`src/rtl/muldiv_pkg.sv`:
```
// Shared definitions for the sequential signed multiply/divide unit:
// FSM state encoding, operation codes, iteration counts and a magnitude helper.
package muldiv_pkg;

  typedef enum logic [2:0] {
    IDLE = 3'd0,
    MUL  = 3'd1,
    DIV  = 3'd2,
    FIX  = 3'd3,
    DONE = 3'd4
  } state_t;

  localparam logic OP_MUL = 1'b0;
  localparam logic OP_DIV = 1'b1;

  localparam logic [5:0] MUL_ITER = 6'd16;
  localparam logic [5:0] DIV_ITER = 6'd32;

  // Absolute value of a 32-bit two's-complement number, read as unsigned.
  // The most negative value maps onto itself, which is its correct magnitude
  // when interpreted as unsigned.
  function automatic logic [31:0] mag32(input logic [31:0] v);
    logic [31:0] r;
    if (v[31]) begin
      r = 32'd0 - v;
    end else begin
      r = v;
    end
    return r;
  endfunction

endpackage

```
`src/rtl/booth_r4_enc.sv`:
```
// Radix-4 Booth recoder: maps a 3-bit multiplier group {b[2i+1], b[2i], b[2i-1]}
// onto partial-product selects. The digit is zero, or +/-1x, or +/-2x of the
// multiplicand.
module booth_r4_enc (
  input  logic [2:0] grp,
  output logic       zero,
  output logic       neg,
  output logic       two
);

  // Decode the group into zero / negate / double selects.
  always_comb begin
    zero = 1'b0;
    neg  = 1'b0;
    two  = 1'b0;
    case (grp)
      3'b000, 3'b111: zero = 1'b1;
      3'b001, 3'b010: neg  = 1'b0;
      3'b011:         two  = 1'b1;
      3'b100: begin
        neg = 1'b1;
        two = 1'b1;
      end
      3'b101, 3'b110: neg  = 1'b1;
      default:        zero = 1'b1;
    endcase
  end

endmodule

```
`src/rtl/muldiv_seq.sv`:
```
// Sequential signed multiply / divide unit.
// Multiply: radix-4 Booth, 16 cycles, {hi,lo} = 64-bit product.
// Divide: 32-cycle non-restoring on magnitudes plus one fix-up cycle,
// lo = quotient (truncated toward zero), hi = remainder (sign of dividend).
module muldiv_seq
  import muldiv_pkg::*;
#(
  parameter int WIDTH = 32
) (
  input  logic             clock,
  input  logic             reset_n,
  input  logic             start,
  input  logic             op,
  input  logic [WIDTH-1:0] a,
  input  logic [WIDTH-1:0] b,
  output logic             busy,
  output logic             done,
  output logic [WIDTH-1:0] hi,
  output logic [WIDTH-1:0] lo,
  output logic             div_zero
);

  // Architectural state.
  state_t           state_r, state_nxt_s;
  logic [WIDTH+1:0] acc_r, acc_nxt_s;      // product high part / partial remainder
  logic [WIDTH-1:0] mq_r, mq_nxt_s;        // multiplier / dividend-then-quotient
  logic [WIDTH-1:0] mcand_r, mcand_nxt_s;  // multiplicand / divisor magnitude
  logic             prev_r, prev_nxt_s;    // Booth b[-1] bit carried between groups
  logic [5:0]       cnt_r, cnt_nxt_s;      // shared iteration counter
  logic             a_neg_r, a_neg_nxt_s;
  logic             b_neg_r, b_neg_nxt_s;
  logic [WIDTH-1:0] hi_r, hi_nxt_s;
  logic [WIDTH-1:0] lo_r, lo_nxt_s;
  logic             div_zero_r, div_zero_nxt_s;
  logic             busy_r, busy_nxt_s;
  logic             done_r, done_nxt_s;

  // Datapath helpers.
  logic [2:0]       grp_s;
  logic             zero_s, neg_s, two_s;
  logic [WIDTH+1:0] mag_s, pp_s, mul_sum_s;
  logic [WIDTH+1:0] div_shift_s, div_sum_s;
  logic [WIDTH-1:0] rem_s;

  assign grp_s = {mq_r[1:0], prev_r};

  booth_r4_enc u_enc (
    .grp  (grp_s),
    .zero (zero_s),
    .neg  (neg_s),
    .two  (two_s)
  );

  // Booth partial product, sign-extended to the accumulator width.
  always_comb begin
    if (two_s) begin
      mag_s = {mcand_r[WIDTH-1], mcand_r, 1'b0};
    end else begin
      mag_s = {{2{mcand_r[WIDTH-1]}}, mcand_r};
    end
    if (zero_s) begin
      pp_s = '0;
    end else if (neg_s) begin
      pp_s = '0 - mag_s;
    end else begin
      pp_s = mag_s;
    end
    mul_sum_s = acc_r + pp_s;
  end

  // One non-restoring divide step and the final remainder restore.
  always_comb begin
    div_shift_s = {acc_r[WIDTH:0], mq_r[WIDTH-1]};
    if (acc_r[WIDTH+1]) begin
      div_sum_s = div_shift_s + {2'b00, mcand_r};
    end else begin
      div_sum_s = div_shift_s - {2'b00, mcand_r};
    end
    if (acc_r[WIDTH+1]) begin
      rem_s = acc_r[WIDTH-1:0] + mcand_r;
    end else begin
      rem_s = acc_r[WIDTH-1:0];
    end
  end

  // Next-state and next-register values for the whole FSM.
  always_comb begin
    state_nxt_s    = state_r;
    acc_nxt_s      = acc_r;
    mq_nxt_s       = mq_r;
    mcand_nxt_s    = mcand_r;
    prev_nxt_s     = prev_r;
    cnt_nxt_s      = cnt_r;
    a_neg_nxt_s    = a_neg_r;
    b_neg_nxt_s    = b_neg_r;
    hi_nxt_s       = hi_r;
    lo_nxt_s       = lo_r;
    div_zero_nxt_s = div_zero_r;

    case (state_r)
      IDLE: begin
        if (start) begin
          cnt_nxt_s      = 6'd0;
          acc_nxt_s      = '0;
          prev_nxt_s     = 1'b0;
          div_zero_nxt_s = 1'b0;
          a_neg_nxt_s    = a[WIDTH-1];
          b_neg_nxt_s    = b[WIDTH-1];
          if (op == OP_MUL) begin
            state_nxt_s = MUL;
            mcand_nxt_s = a;
            mq_nxt_s    = b;
          end else if (b == {WIDTH{1'b0}}) begin
            // Divide by zero short-circuits straight to completion.
            state_nxt_s    = DONE;
            hi_nxt_s       = a;
            lo_nxt_s       = {WIDTH{1'b1}};
            div_zero_nxt_s = 1'b1;
          end else begin
            state_nxt_s = DIV;
            mcand_nxt_s = mag32(b);
            mq_nxt_s    = mag32(a);
          end
        end else begin
          state_nxt_s = IDLE;
        end
      end

      MUL: begin
        // Arithmetic shift of {acc, mq} right by one bit pair after the add.
        acc_nxt_s  = {{2{mul_sum_s[WIDTH+1]}}, mul_sum_s[WIDTH+1:2]};
        mq_nxt_s   = {mul_sum_s[1:0], mq_r[WIDTH-1:2]};
        prev_nxt_s = mq_r[1];
        cnt_nxt_s  = cnt_r + 6'd1;
        if (cnt_r == MUL_ITER - 6'd1) begin
          state_nxt_s = DONE;
          hi_nxt_s    = acc_nxt_s[WIDTH-1:0];
          lo_nxt_s    = mq_nxt_s;
        end else begin
          state_nxt_s = MUL;
        end
      end

      DIV: begin
        acc_nxt_s = div_sum_s;
        mq_nxt_s  = {mq_r[WIDTH-2:0], ~div_sum_s[WIDTH+1]};
        cnt_nxt_s = cnt_r + 6'd1;
        if (cnt_r == DIV_ITER - 6'd1) begin
          state_nxt_s = FIX;
        end else begin
          state_nxt_s = DIV;
        end
      end

      FIX: begin
        state_nxt_s = DONE;
        if (a_neg_r) begin
          hi_nxt_s = {WIDTH{1'b0}} - rem_s;
        end else begin
          hi_nxt_s = rem_s;
        end
        if (a_neg_r ^ b_neg_r) begin
          lo_nxt_s = {WIDTH{1'b0}} - mq_r;
        end else begin
          lo_nxt_s = mq_r;
        end
      end

      DONE: begin
        state_nxt_s = IDLE;
      end

      default: begin
        state_nxt_s = IDLE;
      end
    endcase

    busy_nxt_s = (state_nxt_s == MUL) || (state_nxt_s == DIV) || (state_nxt_s == FIX);
    done_nxt_s = (state_nxt_s == DONE);
  end

  // FSM state register.
  always_ff @(posedge clock or negedge reset_n) begin
    if (!reset_n) begin
      state_r <= IDLE;
    end else begin
      state_r <= state_nxt_s;
    end
  end

  // Datapath and registered output flops.
  always_ff @(posedge clock or negedge reset_n) begin
    if (!reset_n) begin
      acc_r      <= '0;
      mq_r       <= '0;
      mcand_r    <= '0;
      prev_r     <= 1'b0;
      cnt_r      <= 6'd0;
      a_neg_r    <= 1'b0;
      b_neg_r    <= 1'b0;
      hi_r       <= '0;
      lo_r       <= '0;
      div_zero_r <= 1'b0;
      busy_r     <= 1'b0;
      done_r     <= 1'b0;
    end else begin
      acc_r      <= acc_nxt_s;
      mq_r       <= mq_nxt_s;
      mcand_r    <= mcand_nxt_s;
      prev_r     <= prev_nxt_s;
      cnt_r      <= cnt_nxt_s;
      a_neg_r    <= a_neg_nxt_s;
      b_neg_r    <= b_neg_nxt_s;
      hi_r       <= hi_nxt_s;
      lo_r       <= lo_nxt_s;
      div_zero_r <= div_zero_nxt_s;
      busy_r     <= busy_nxt_s;
      done_r     <= done_nxt_s;
    end
  end

  assign busy     = busy_r;
  assign done     = done_r;
  assign hi       = hi_r;
  assign lo       = lo_r;
  assign div_zero = div_zero_r;

endmodule

```
`config.mk`:
```
export PLATFORM = ihp-sg13g2
export DESIGN_NAME = muldiv_seq
export DESIGN_NICKNAME = d
export VERILOG_FILES = /design/src/rtl/muldiv_pkg.sv /design/src/rtl/booth_r4_enc.sv /design/src/rtl/muldiv_seq.sv
export SDC_FILE = /design/constraint.sdc
export NUM_CORES = 1
export LEC_CHECK = 0
export BUFFER_PORTS_ARGS = -buffer_cell sg13g2_buf_2
export CORE_MARGIN = 30
export CORE_UTILIZATION = 35
export DETAILED_ROUTE_END_ITERATION = 10
export PLACE_DENSITY = 0.47
export SYNTH_ARGS = -nofsm -noshare
export SYNTH_HDL_FRONTEND = slang
export SYNTH_HIERARCHICAL = 1
export SYNTH_SLANG_ARGS = --single-unit
```
`constraint.sdc`:
```
create_clock -name clock -period 10.6 [get_ports clock]
set_input_delay 1.59 -clock clock [delete_from_list [all_inputs] [get_ports clock]]
set_output_delay 1.59 -clock clock [all_outputs]
set_load 0.01 [all_outputs]
```
# Word-level counts from Yosys, hierarchy flattened
# Index checks and enable logic that the tools add are counted.
# totals
register_bits	177
latchBits	0
ram_bits	0
mem_bits_ro	0
wordCells	107
n_memories	0
# classes
addsub	10
mul	0
n_div	0
magnitude_cmp	0
n_eq_ne	20
shift	0
mux	42
bitwise_logic	2
reduce_logical	20
# op_table
op	count
$mux 32	19
$pmux 32 s3	3
$mux 34	4
$sub 1x32->32 const A	4
$pmux 34 s3	1
$add 34x32->34	1
$add 34x34->34	1
$sub 1x34->34 const A	1
$sub 34x32->34	1
$add 32x32->32	1
$logic_not 32->1	1
$eq 3x2->1 const B	5
$eq 3x3->1 const B	5
$mux 3	4
$pmux 3 s4	1
$pmux 6 s2	1
$ne 2x2->1 const B	5
$reduce_and 2->1	4
$mux 1	7
$add 6x1->6 const B	1
$eq 3x1->1 const B	2
$eq 6x4->1 const B	1
$eq 6x5->1 const B	1
$logic_not 3->1	2
12 further kinds	18

# Longest topological paths before layout
# Gate-level depths: netlist of run 1.
# depth
word_depth	10
ltp_mapped	28
ltp_nobuf	21

# Modules after synthesis
# Netlist of run 1, hierarchy kept.
# by_module_without_submodules
module	n_inst	cells_each	area_each_um2	seq_area_each_um2
muldiv_seq	1	3143	37903.0	8622.0
booth_r4_enc	1	7	63.5	0.0

# Least setup slack after synthesis of run 1
# No wires, ideal clock.
# synth_timing
path_kind	in2reg
from	input port b[0]
to	register mq_r[15]
setup_time_ns	0.122
t_arrival_ns	4.495
required_time_ns	10.478
slack_ns	5.983
path_stages	25
path_cell_list	buf_2 or4_1 buf_2 or4_1 buf_2 nor4_2 and2_1 buf_2 nor2b_2 nand3_1 or3_1 nor4_2 nand2b_2 or4_1 buf_2 or4_1 buf_2 or4_1 buf_2 nor3_2 and2_1 a21o_1 buf_2 buf_2 mux2_1
# synth_via
elab_chain_len	3
# synth_rtl
element	line	text
start: declaration	muldiv_seq.sv:15	input logic [WIDTH-1:0] b,
$logic_not 32->1	muldiv_seq.sv:113	end else if (b == {WIDTH{1'b0}}) begin
$ne 3x3->1 (no source line)	n/a	
$reduce_and 3->1 (no source line)	n/a	
end signal: assignment	muldiv_seq.sv:208	mq_r <= mq_nxt_s;
end: declaration	muldiv_seq.sv:26	logic [WIDTH-1:0] mq_r, mq_nxt_s;
# Every way passes these cells.
# A chain may end at the register's enable or synchronous reset.

# Final worst setup path of run 1
# layout_timing
from	input port b[1]
to	register hi_r[25] (netlist: hi[25])
# layout_via
elab_chain_len	3
# layout_rtl
element	line	text
$logic_not 32->1	muldiv_seq.sv:113	
$ne 2x2->1 (no source line)	n/a	
$reduce_and 5->1 (no source line)	n/a	
end signal: assignment	muldiv_seq.sv:214	hi_r <= hi_nxt_s;
end: declaration	muldiv_seq.sv:32	logic [WIDTH-1:0] hi_r, hi_nxt_s;
# Every way passes these cells.

==> reports/qor.yml, run 1 <==
outcome: "complete, but fails checks"
violations: "max-fanout violations"
drc: 0
cts_root_buffer: "buf_16"
r2r_cells: 21
wl_per_cell_um: 35.4
cts_setup_buffers: 0
clock_latency_ps: 320
synth.avg_cell_area_um2: 12.1
num_vias: 22335
grt_pass1_wl_um: 165000
relSlewSlack_pct: 71.8
syn_nets: 3218
critical_path_arrival_ps: 5290
drive_gt1_share_pct: 7.11
antenna_found_initial: 0
firstDrtPassIters: 5
tns_ps: 0
ys_seq_elements: 176
core-area_um2: 108000
drv_fanout: 1
startpoint_type: "input port"
cts_sinks: 176
drtIter0Drc: 1423
via_per_inst: 6.97
ys_warn_count: 4
tapCellCount: 0
h-tree-depth: 5
synthCells: 3150
drv_cap: 0
io_pins: 135
setup_viol: 0
criticalPathCategory: "in -> reg"
crit_path_end_kind: "register"
syn_to_final_growth_pct: 4.09
die_w_um: 389
gp_congestion: 0.532
wl_metal4_um: 4560
clk_path_buf_depth: 3
grt.overflow.total: 0
critPathMaxFanout: 8
cts_tree: "done"
ys_seq_area_share_pct: 22.7
antennaDiodeCount: 0
final_common_cell: "o21ai_1"
grt_start_max_net_pins: 17
synthFlopType: "dfrbpq_1"
whs_path_depth: 2
place_hpwl_um: 93800
clock_skew_ps: 21.9
slew_violations: 0
grt_pass1_vias: 21729
cts-hold-fix-buffers: 0
min_period_ps: 5120
synthesis.area_um2: 38000
initial_utilization_pct: 35.1
post_cts_resized: 0
grt_usage_pct: 9.45
num_rows: 87
hold_path.class: "reg -> reg"
portBuffers: 134
layout_common_cells: "o21ai_1 (373), nand2_1 (339), buf_1 (303)"
dieArea_um2: 152000
final_nets: 3260
yosysUniqueCellTypes: 39
wl_um: 114000
numCtsBuffers: 49
wl_metal3_um: 54800
wl_metal2_um: 54000
die_height_um: 389
period_share_pct: 48.3
cp.required_ps: 10770
fmax_mhz: 195
ant_nets: 0
clk_pin_slew_ps: 20
tightestPinTransition_ps: 708
hold_viol: 0
rsz0062_at_grt: "no"
## worst paths after layout
check,start,to,slack (ps)
max in group asynchronous,reset_n,hi[0],7150
min in group asynchronous,reset_n,acc_r[12],1580
hold / removal,mcand_r[9],mcand_r[9],280
setup reg to reg,mcand_r[2],acc_r[33],5590
hold reg to reg,mcand_r[9],mcand_r[9],280
setup / recovery,b[1],hi[25],5480
## registers in the layout (all words and copies together), names as in the netlist, 2 cells and up
| name | count |
|---|---|
| acc_r | 34 |
| cnt_r | 6 |
| hi | 32 |
| mcand_r | 32 |
| mq_r | 32 |
| state_r | 2 |
| lo | 32 |
## metal layers
| layer | global-route usage, % | vias to the layer above | part of all wire (%) |
|---|---|---|---|
| Metal3 | 16.5 | 719 | 48 |
| Metal4 | 0.168 | 15 | 4.0 |
| Metal2 | 21.5 | 10687 | 48 |
| Metal1 | - | 10914 | - |
| Metal5 | 0.0377 | - | 0.15 |
## cell usage after synthesis, types with 87 or more instances
cell type,count,area (um2)
nor3_1,102,925
a221oi_1,110,1600
buf_2,93,844
nand3_1,95,862
dfrbpq_1,176,8620
a22oi_1,90,976
o21ai_1,373,3380
inv_1,124,675
nand2_1,339,2460
xor2_1,87,1260
a21oi_1,229,2080
xnor2_1,225,3270
buf_1,274,1990
nor2_1,272,1970
## per-stage QoR
stage / area (um2) / setup WS [ps] / cells / utilization [%] / hold slack [ps]
6_report: 39500 / 5480 / 3206 / 36.6 / 280
4_1_cts: 39500 / 5500 / 3206 / 36.6 / 285
5_1_grt: 39500 / 5180 / 3206 / 36.6 / 296
3_3_place_gp: 37200 / 5240 / 3141 / 34.4 / 273
2_1_floorplan: 38000 / 5980 / 3150 / - / 270
3_5_place_dp: 37200 / 5190 / 3141 / 34.4 / 280
## logic make-up after synthesis
kind of cell | synth area share (%)
compound gates | 24.1
xor+xnor | 11.9
flops | 22.7
simple gates | 27.3
mux | 1.15
buf+inv | 12.8
## worst max-delay path: stages
cell      delay, ps
buf_2            80
or4_1           240
or4_1           220
nor4_2          120
and2_1          150
nor2b_2         150
nand3_1         230
or3_1           220
nor4_2          140
nand2b_2        100
or4_1           220
or4_1           220
or4_1           210
nor3_2          150
nand3_1         130
and2_1          180
buf_1           230
buf_1           230
buf_1           200
buf_1           160
o21ai_1         110
## cell type report
cell class                 count  area [um2]
fill                        7249       68600
multi-input combinational   2401       24500
sequential                   176        8620
timing repair buffer         437        3410
clock buffer                  49        2220
inverter                     127         700
clock inverter                16        87.1
Power of run 1 is not shown: default switching activity piles up to over one toggle a cycle in this logic, so the estimate is an artifact.
==> run 2: changes to the inputs <==
==> constraint.sdc (replaced) <==
create_clock -name clock -period 5.23 [get_ports clock]
set_input_delay 0.7845 -clock clock [delete_from_list [all_inputs] [get_ports clock]]
set_output_delay 0.7845 -clock clock [all_outputs]
set_load 0.01 [all_outputs]
==> run 2 against run 1 <==
  * The run still ends with max-fanout violations unresolved
  * Via count grew 1.2%
  * Final cell count grew 0.69%
  * Routed wire length grew 2.3%
  * Global-route usage grew 0.26 points
==> reports/qor.yml, run 2 (synthesized netlist as in run 1, its figures left out) <==
drv_fanout: 1  # unchanged
layout_common_cells: "o21ai_1 (373), nand2_1 (339), buf_1 (318)"
antenna_found_initial: 0  # unchanged
largest-register: "acc_r"
clk_path_buf_depth: 3  # unchanged
wl_metal4_um: 5000  # +9.7%
outcome: "complete, but fails checks"
wl_metal2_um: 55900  # +3.4%
multi_input_area_um2: 24500  # unchanged
io_pins: 135  # unchanged
cts_setup_buffers: 0  # unchanged
clk_pin_slew_ps: 20  # about the same
final_nets: 3282  # +0.67%
slew_violations: 0  # unchanged
rsz0062_at_grt: "no"
grt.overflow.total: 0  # unchanged
antennaDiodeCount: 0  # unchanged
fmax_mhz: 223
slowest_stage: "dfrbpq_1"
num_rows: 87  # unchanged
min_period_ps: 4480
drive_gt1_share_pct: 7.28  # +0.17 points
cpMostUsedCell: "buf_1"
cts_tree: "done"
die_w_um: 389  # unchanged
layout_setup_ws_ps: 755  # -4720 ps
violations: "max-fanout violations"
wl_per_cell_um: 36.0  # +1.6%
clock_latency_ps: 330  # about the same
cts-hold-fix-buffers: 0  # unchanged
numCtsBuffers: 49  # unchanged
criticalPathCategory: "reg -> reg"
tightestPinTransition_ps: 645  # -63.0 ps
grt_start_max_net_pins: 17  # unchanged
grt_pass1_vias: 22084  # +1.6%
critPathMaxFanout: 8  # unchanged
die_height_um: 389  # unchanged
drc: 0  # unchanged
place_hpwl_um: 95600  # +1.9%
drtIter0Drc: 1407  # -1.1%
grt_usage_pct: 9.71  # +0.26 points
largest_reg_flops: 34  # unchanged
hold_path.class: "reg -> reg"
portBuffers: 134  # unchanged
drv_cap: 0  # unchanged
num_vias: 22594  # +1.2%
tapCellCount: 0  # unchanged
core-area_um2: 108000  # unchanged
via_per_inst: 7.00  # +0.47%
wl_metal3_um: 55000  # +0.33%
setup_viol: 0  # unchanged
clock_skew_ps: 43.9  # +22.0 ps
dp_worst_setup_slack_ps: 587  # -4600 ps
regArea_um2: 8620  # unchanged
path_cells: "buf_1 > buf_1 > buf_1 > nor2_1 > a21o_1 > a221oi_1 > nor3_1 > a221oi_1 > nand3b_1 > a221oi_1 > a22oi_1 > nand3b_1 > o21ai_1 > buf_4 > a21oi_1 > buf_1 > a22oi_1 > nor4_1 > nor4_2 > a21o_1 > mux2_1 > xor2_1 > buf_1 > o21ai_1"
cp_slowest_stage_delay_ps: 330  # +90 ps
firstDrtPassIters: 5  # unchanged
period_share_pct: 85.6
syn_to_final_growth_pct: 4.57
h-tree-depth: 5  # unchanged
crit_path_end_kind: "register"
post_cts_resized: 0  # unchanged
critical_path_arrival_ps: 4680  # -610 ps
gp_congestion: 0.546  # +2.6%
final_common_cell: "o21ai_1"
dieArea_um2: 152000  # unchanged
fillers: 7294  # +0.62%
cp.required_ps: 5430  # -5340 ps
ant_nets: 0  # unchanged
tns_ps: 0  # unchanged
grt_pass1_wl_um: 170000  # +3.0%
cts_root_buffer: "buf_16"
startpoint_type: "register"
initial_utilization_pct: 35.1  # unchanged
cts_sinks: 176  # unchanged
wl_um: 116000  # +2.3%
relSlewSlack_pct: 74.3  # +2.5 points
hold_viol: 0  # unchanged
==> run 2: cell types whose count changed in the layout (fill, tap and decap cells not counted) <==
cell	change
buf_1	+15
buf_2	+5
buf_4	+2
==> run 2: path summary, 6_finish.rpt <==
| path | from | end | slack, ps | cells past startpoint |
|---|---|---|---|---|
| worst max-delay path | acc_r[33] | mq_r[0] | 750 | 24 |
| worst min-delay path | hi[27] | hi[27] | 280 | 2 |
| worst max register to register | acc_r[33] | mq_r[0] | 750 | 24 |
| worst min register to register | hi[27] | hi[27] | 280 | 2 |
| max in group asynchronous | reset_n | lo[5] | 3170 | 6 |
| min in group asynchronous | reset_n | hi[16] | 790 | 1 |
==> run 2: final cells by class <==
| type | count | share of cell area [%] |
|---|---|---|
| repair buffers | 459 | 9.06 |
| clock inverters | 16 | 0.219 |
| clock buffers | 49 | 5.60 |
| flip-flops and latches | 176 | 21.7 |
| multi-input cells | 2401 | 61.6 |
| inverters | 127 | 1.76 |
==> run 2: worst max-delay path: cells and delay by family, from the launching register on <==
family / cells / cell delay (ps)
muxes: 1 / 190
and+or+nand+nor: 6 / 1020
buffers and inverters: 6 / 1090
AOI/OAI and AO/OA: 10 / 1620
DFF: 1 / 330
xor gates and xnor gates: 1 / 110
==> run 2: stage by stage <==
step | hold WS (ps) | area, um2 | util [%] | cells
2_1_floorplan | 270 | 38000 | - | 3150
3_3_place_gp | 277 | 37400 | 34.6 | 3163
3_5_place_dp | 281 | 37400 | 34.6 | 3163
4_1_cts | 288 | 39700 | 36.7 | 3228
5_1_grt | 297 | 39700 | 36.7 | 3228
6_report | 284 | 39700 | 36.7 | 3228
==> run 2: layer usage <==
layer	vias to the layer above	share of wire [%]	GRT usage, %
Metal1	10974	-	-
Metal2	10834	48	22.3
Metal3	776	47	16.7
Metal4	10	4.3	0.272
Metal5	-	0.27	0.0821
Power of run 2 is left out for the same reason.
==> run 3: changes to the inputs <==
--- a/config.mk
+++ b/config.mk
@@ -9,7 +9,8 @@
 export CORE_MARGIN = 30
 export CORE_UTILIZATION = 35
 export DETAILED_ROUTE_END_ITERATION = 10
-export PLACE_DENSITY = 0.47
+export PLACE_DENSITY = 0.62
+export REMOVE_ABC_BUFFERS = 1
 export SYNTH_ARGS = -nofsm -noshare
 export SYNTH_HDL_FRONTEND = slang
 export SYNTH_HIERARCHICAL = 1
==> run 3 against run 2 <==
  * The run still ends with max-fanout violations unresolved
  * Design area down 0.16%
  * Critical path depth down 4
  * Flip-flop and latch count unchanged
  * Non-clock buffer count down 7
  * First-iteration DRC count up 4.6%
  * Routed wire length down 9.5%
  * Core utilization down 0.059 points
  * Critical endpoint is now hi[29]
  * Largest cell class unchanged
==> reports/qor.yml, run 3 (synthesized netlist as in run 1, its figures left out) <==
cpMostUsedCell: "a221oi_1"
dieArea_um2: 152000  # unchanged
die_w_um: 389  # unchanged
initial_utilization_pct: 35.1  # unchanged
critPathMaxFanout: 7  # -1
place_hpwl_um: 86400  # -9.6%
drv_cap: 0  # unchanged
clk_path_buf_depth: 3  # unchanged
multi_input_area_um2: 24500  # unchanged
whs_ps: 278  # -6.25 ps
drv_fanout: 1  # unchanged
rsz0062_at_grt: "no"
grt_pass1_vias: 21575  # -2.3%
firstDrtPassIters: 5  # unchanged
relSlewSlack_pct: 77.6  # +3.3 points
portBuffers: 134  # unchanged
outcome: "complete, but fails checks"
wl_per_cell_um: 32.6  # -9.3%
criticalPathCategory: "reg -> reg"
antenna_found_initial: 0  # unchanged
layout_common_cells: "o21ai_1 (373), nand2_1 (339), buf_1 (315)"
grt.overflow.total: 0  # unchanged
cts_sinks: 176  # unchanged
h-tree-depth: 5  # unchanged
clock_skew_ps: 17.2  # -26.7 ps
tns_ps: 0  # unchanged
layout.cell_area.non_filler_um2: 39600  # -0.16%
fillers: 7236  # -0.80%
num_rows: 87  # unchanged
dpl-instance-area_um2: 37300  # -0.17%
fmax_mhz: 222  # -0.76%
drc: 0  # unchanged
cp.required_ps: 5420  # about the same
violations: "max-fanout violations"
setup_viol: 0  # unchanged
largest-register: "acc_r"
cts_root_buffer: "buf_16"
cts-hold-fix-buffers: 0  # unchanged
grt_start_max_net_pins: 17  # unchanged
use_metal2_pct: 21.1  # -1.2 points
layout_setup_ws_ps: 720  # -34.3 ps
tightestPinTransition_ps: 561  # -83.7 ps
core-area_um2: 108000  # unchanged
grt_usage_pct: 8.82  # -0.89 points
cp_slowest_stage_delay_ps: 460  # +130 ps
clk_pin_slew_ps: 20  # about the same
die_height_um: 389  # unchanged
drive_gt1_share_pct: 7.17  # -0.11 points
io_pins: 135  # unchanged
final_nets: 3275  # -0.21%
num_vias: 22162  # -1.9%
path_cells: "buf_1 > a22oi_1 > nor3_2 > a221oi_1 > or3_1 > a221oi_1 > a221oi_1 > o21ai_1 > a221oi_1 > o21ai_1 > and4_1 > a221oi_1 > or3_1 > xnor2_1 > nor2_1 > xnor2_1 > o21ai_1 > xnor2_1 > a221oi_1 > a21oi_2"
dp_worst_setup_slack_ps: 634  # +47.2 ps
startpoint_type: "register"
slew_violations: 0  # unchanged
gp_congestion: 0.524  # -4.1%
hold_path.class: "reg -> reg"
drtIter0Drc: 1472  # +4.6%
slowest_stage: "a221oi_1"
tapCellCount: 0  # unchanged
antennaDiodeCount: 0  # unchanged
post_cts_resized: 0  # unchanged
r2r_cells: 20  # -17%
final_common_cell: "o21ai_1"
syn_to_final_growth_pct: 4.40
grt_pass1_wl_um: 157000  # -7.5%
grt_use_metal4_pct: 0.417  # +0.15 points
largest_reg_flops: 34  # unchanged
regArea_um2: 8620  # unchanged
period_share_pct: 86.2  # +0.66 points
wl_um: 105000  # -9.5%
ant_nets: 0  # unchanged
min_period_ps: 4510  # +34.3 ps
hold_viol: 0  # unchanged
cts_setup_buffers: 0  # unchanged
numCtsBuffers: 49  # unchanged
critical_path_arrival_ps: 4700  # +20 ps
whs_path_depth: 2  # unchanged
crit_path_end_kind: "register"
via_per_inst: 6.88  # -1.7%
cts_tree: "done"
clock_latency_ps: 320  # about the same
global_route.usage.metal3_pct: 14.4  # -2.3 points
grt_busiest_layer: "Metal2"
## run 3: cell types whose count changed in the layout (fill, tap and decap cells not counted), sizes merged
cell  before  now
buf      508  501
## run 3: area by class of cell
class	count	share of cell area, %
repair buffers	452	8.92
flip-flops and latches	176	21.8
inverters	127	1.77
clock buffers	49	5.61
clock inverters	16	0.220
multi-input cells	2401	61.7
## run 3: worst max-delay path: cells and delay by family, from the launching register on
kind	cells	cell delay, ps
AOI/OAI and AO/OA	11	2590
and+or+nand+nor	5	1040
xor gates and xnor gates	3	340
DFF	1	220
buffers and inverters	1	180
## run 3: metal layers
metal / routed length (um) / share of wire (%)
Metal5: 82 / 0.078
Metal4: 6310 / 6.0
Metal3: 47600 / 45
Metal2: 51200 / 49
## run 3: final timing paths
path,start,slack (ps),to
max,mcand_r[0],720,hi[29]
min,mcand_r[1],280,mcand_r[1]
max reg2reg,mcand_r[0],720,hi[29]
min reg2reg,mcand_r[1],280,mcand_r[1]
max in group asynchronous,reset_n,3240,hi[6]
min in group asynchronous,reset_n,700,lo[29]
## run 3: metrics by stage
step	cells	util, %
finish	3221	36.7
global route	3221	36.7
CTS	3221	36.7
detailed placement	3156	34.5
global placement	3156	34.5
floorplan	2704	-
Power of run 3 is left out for the same reason.
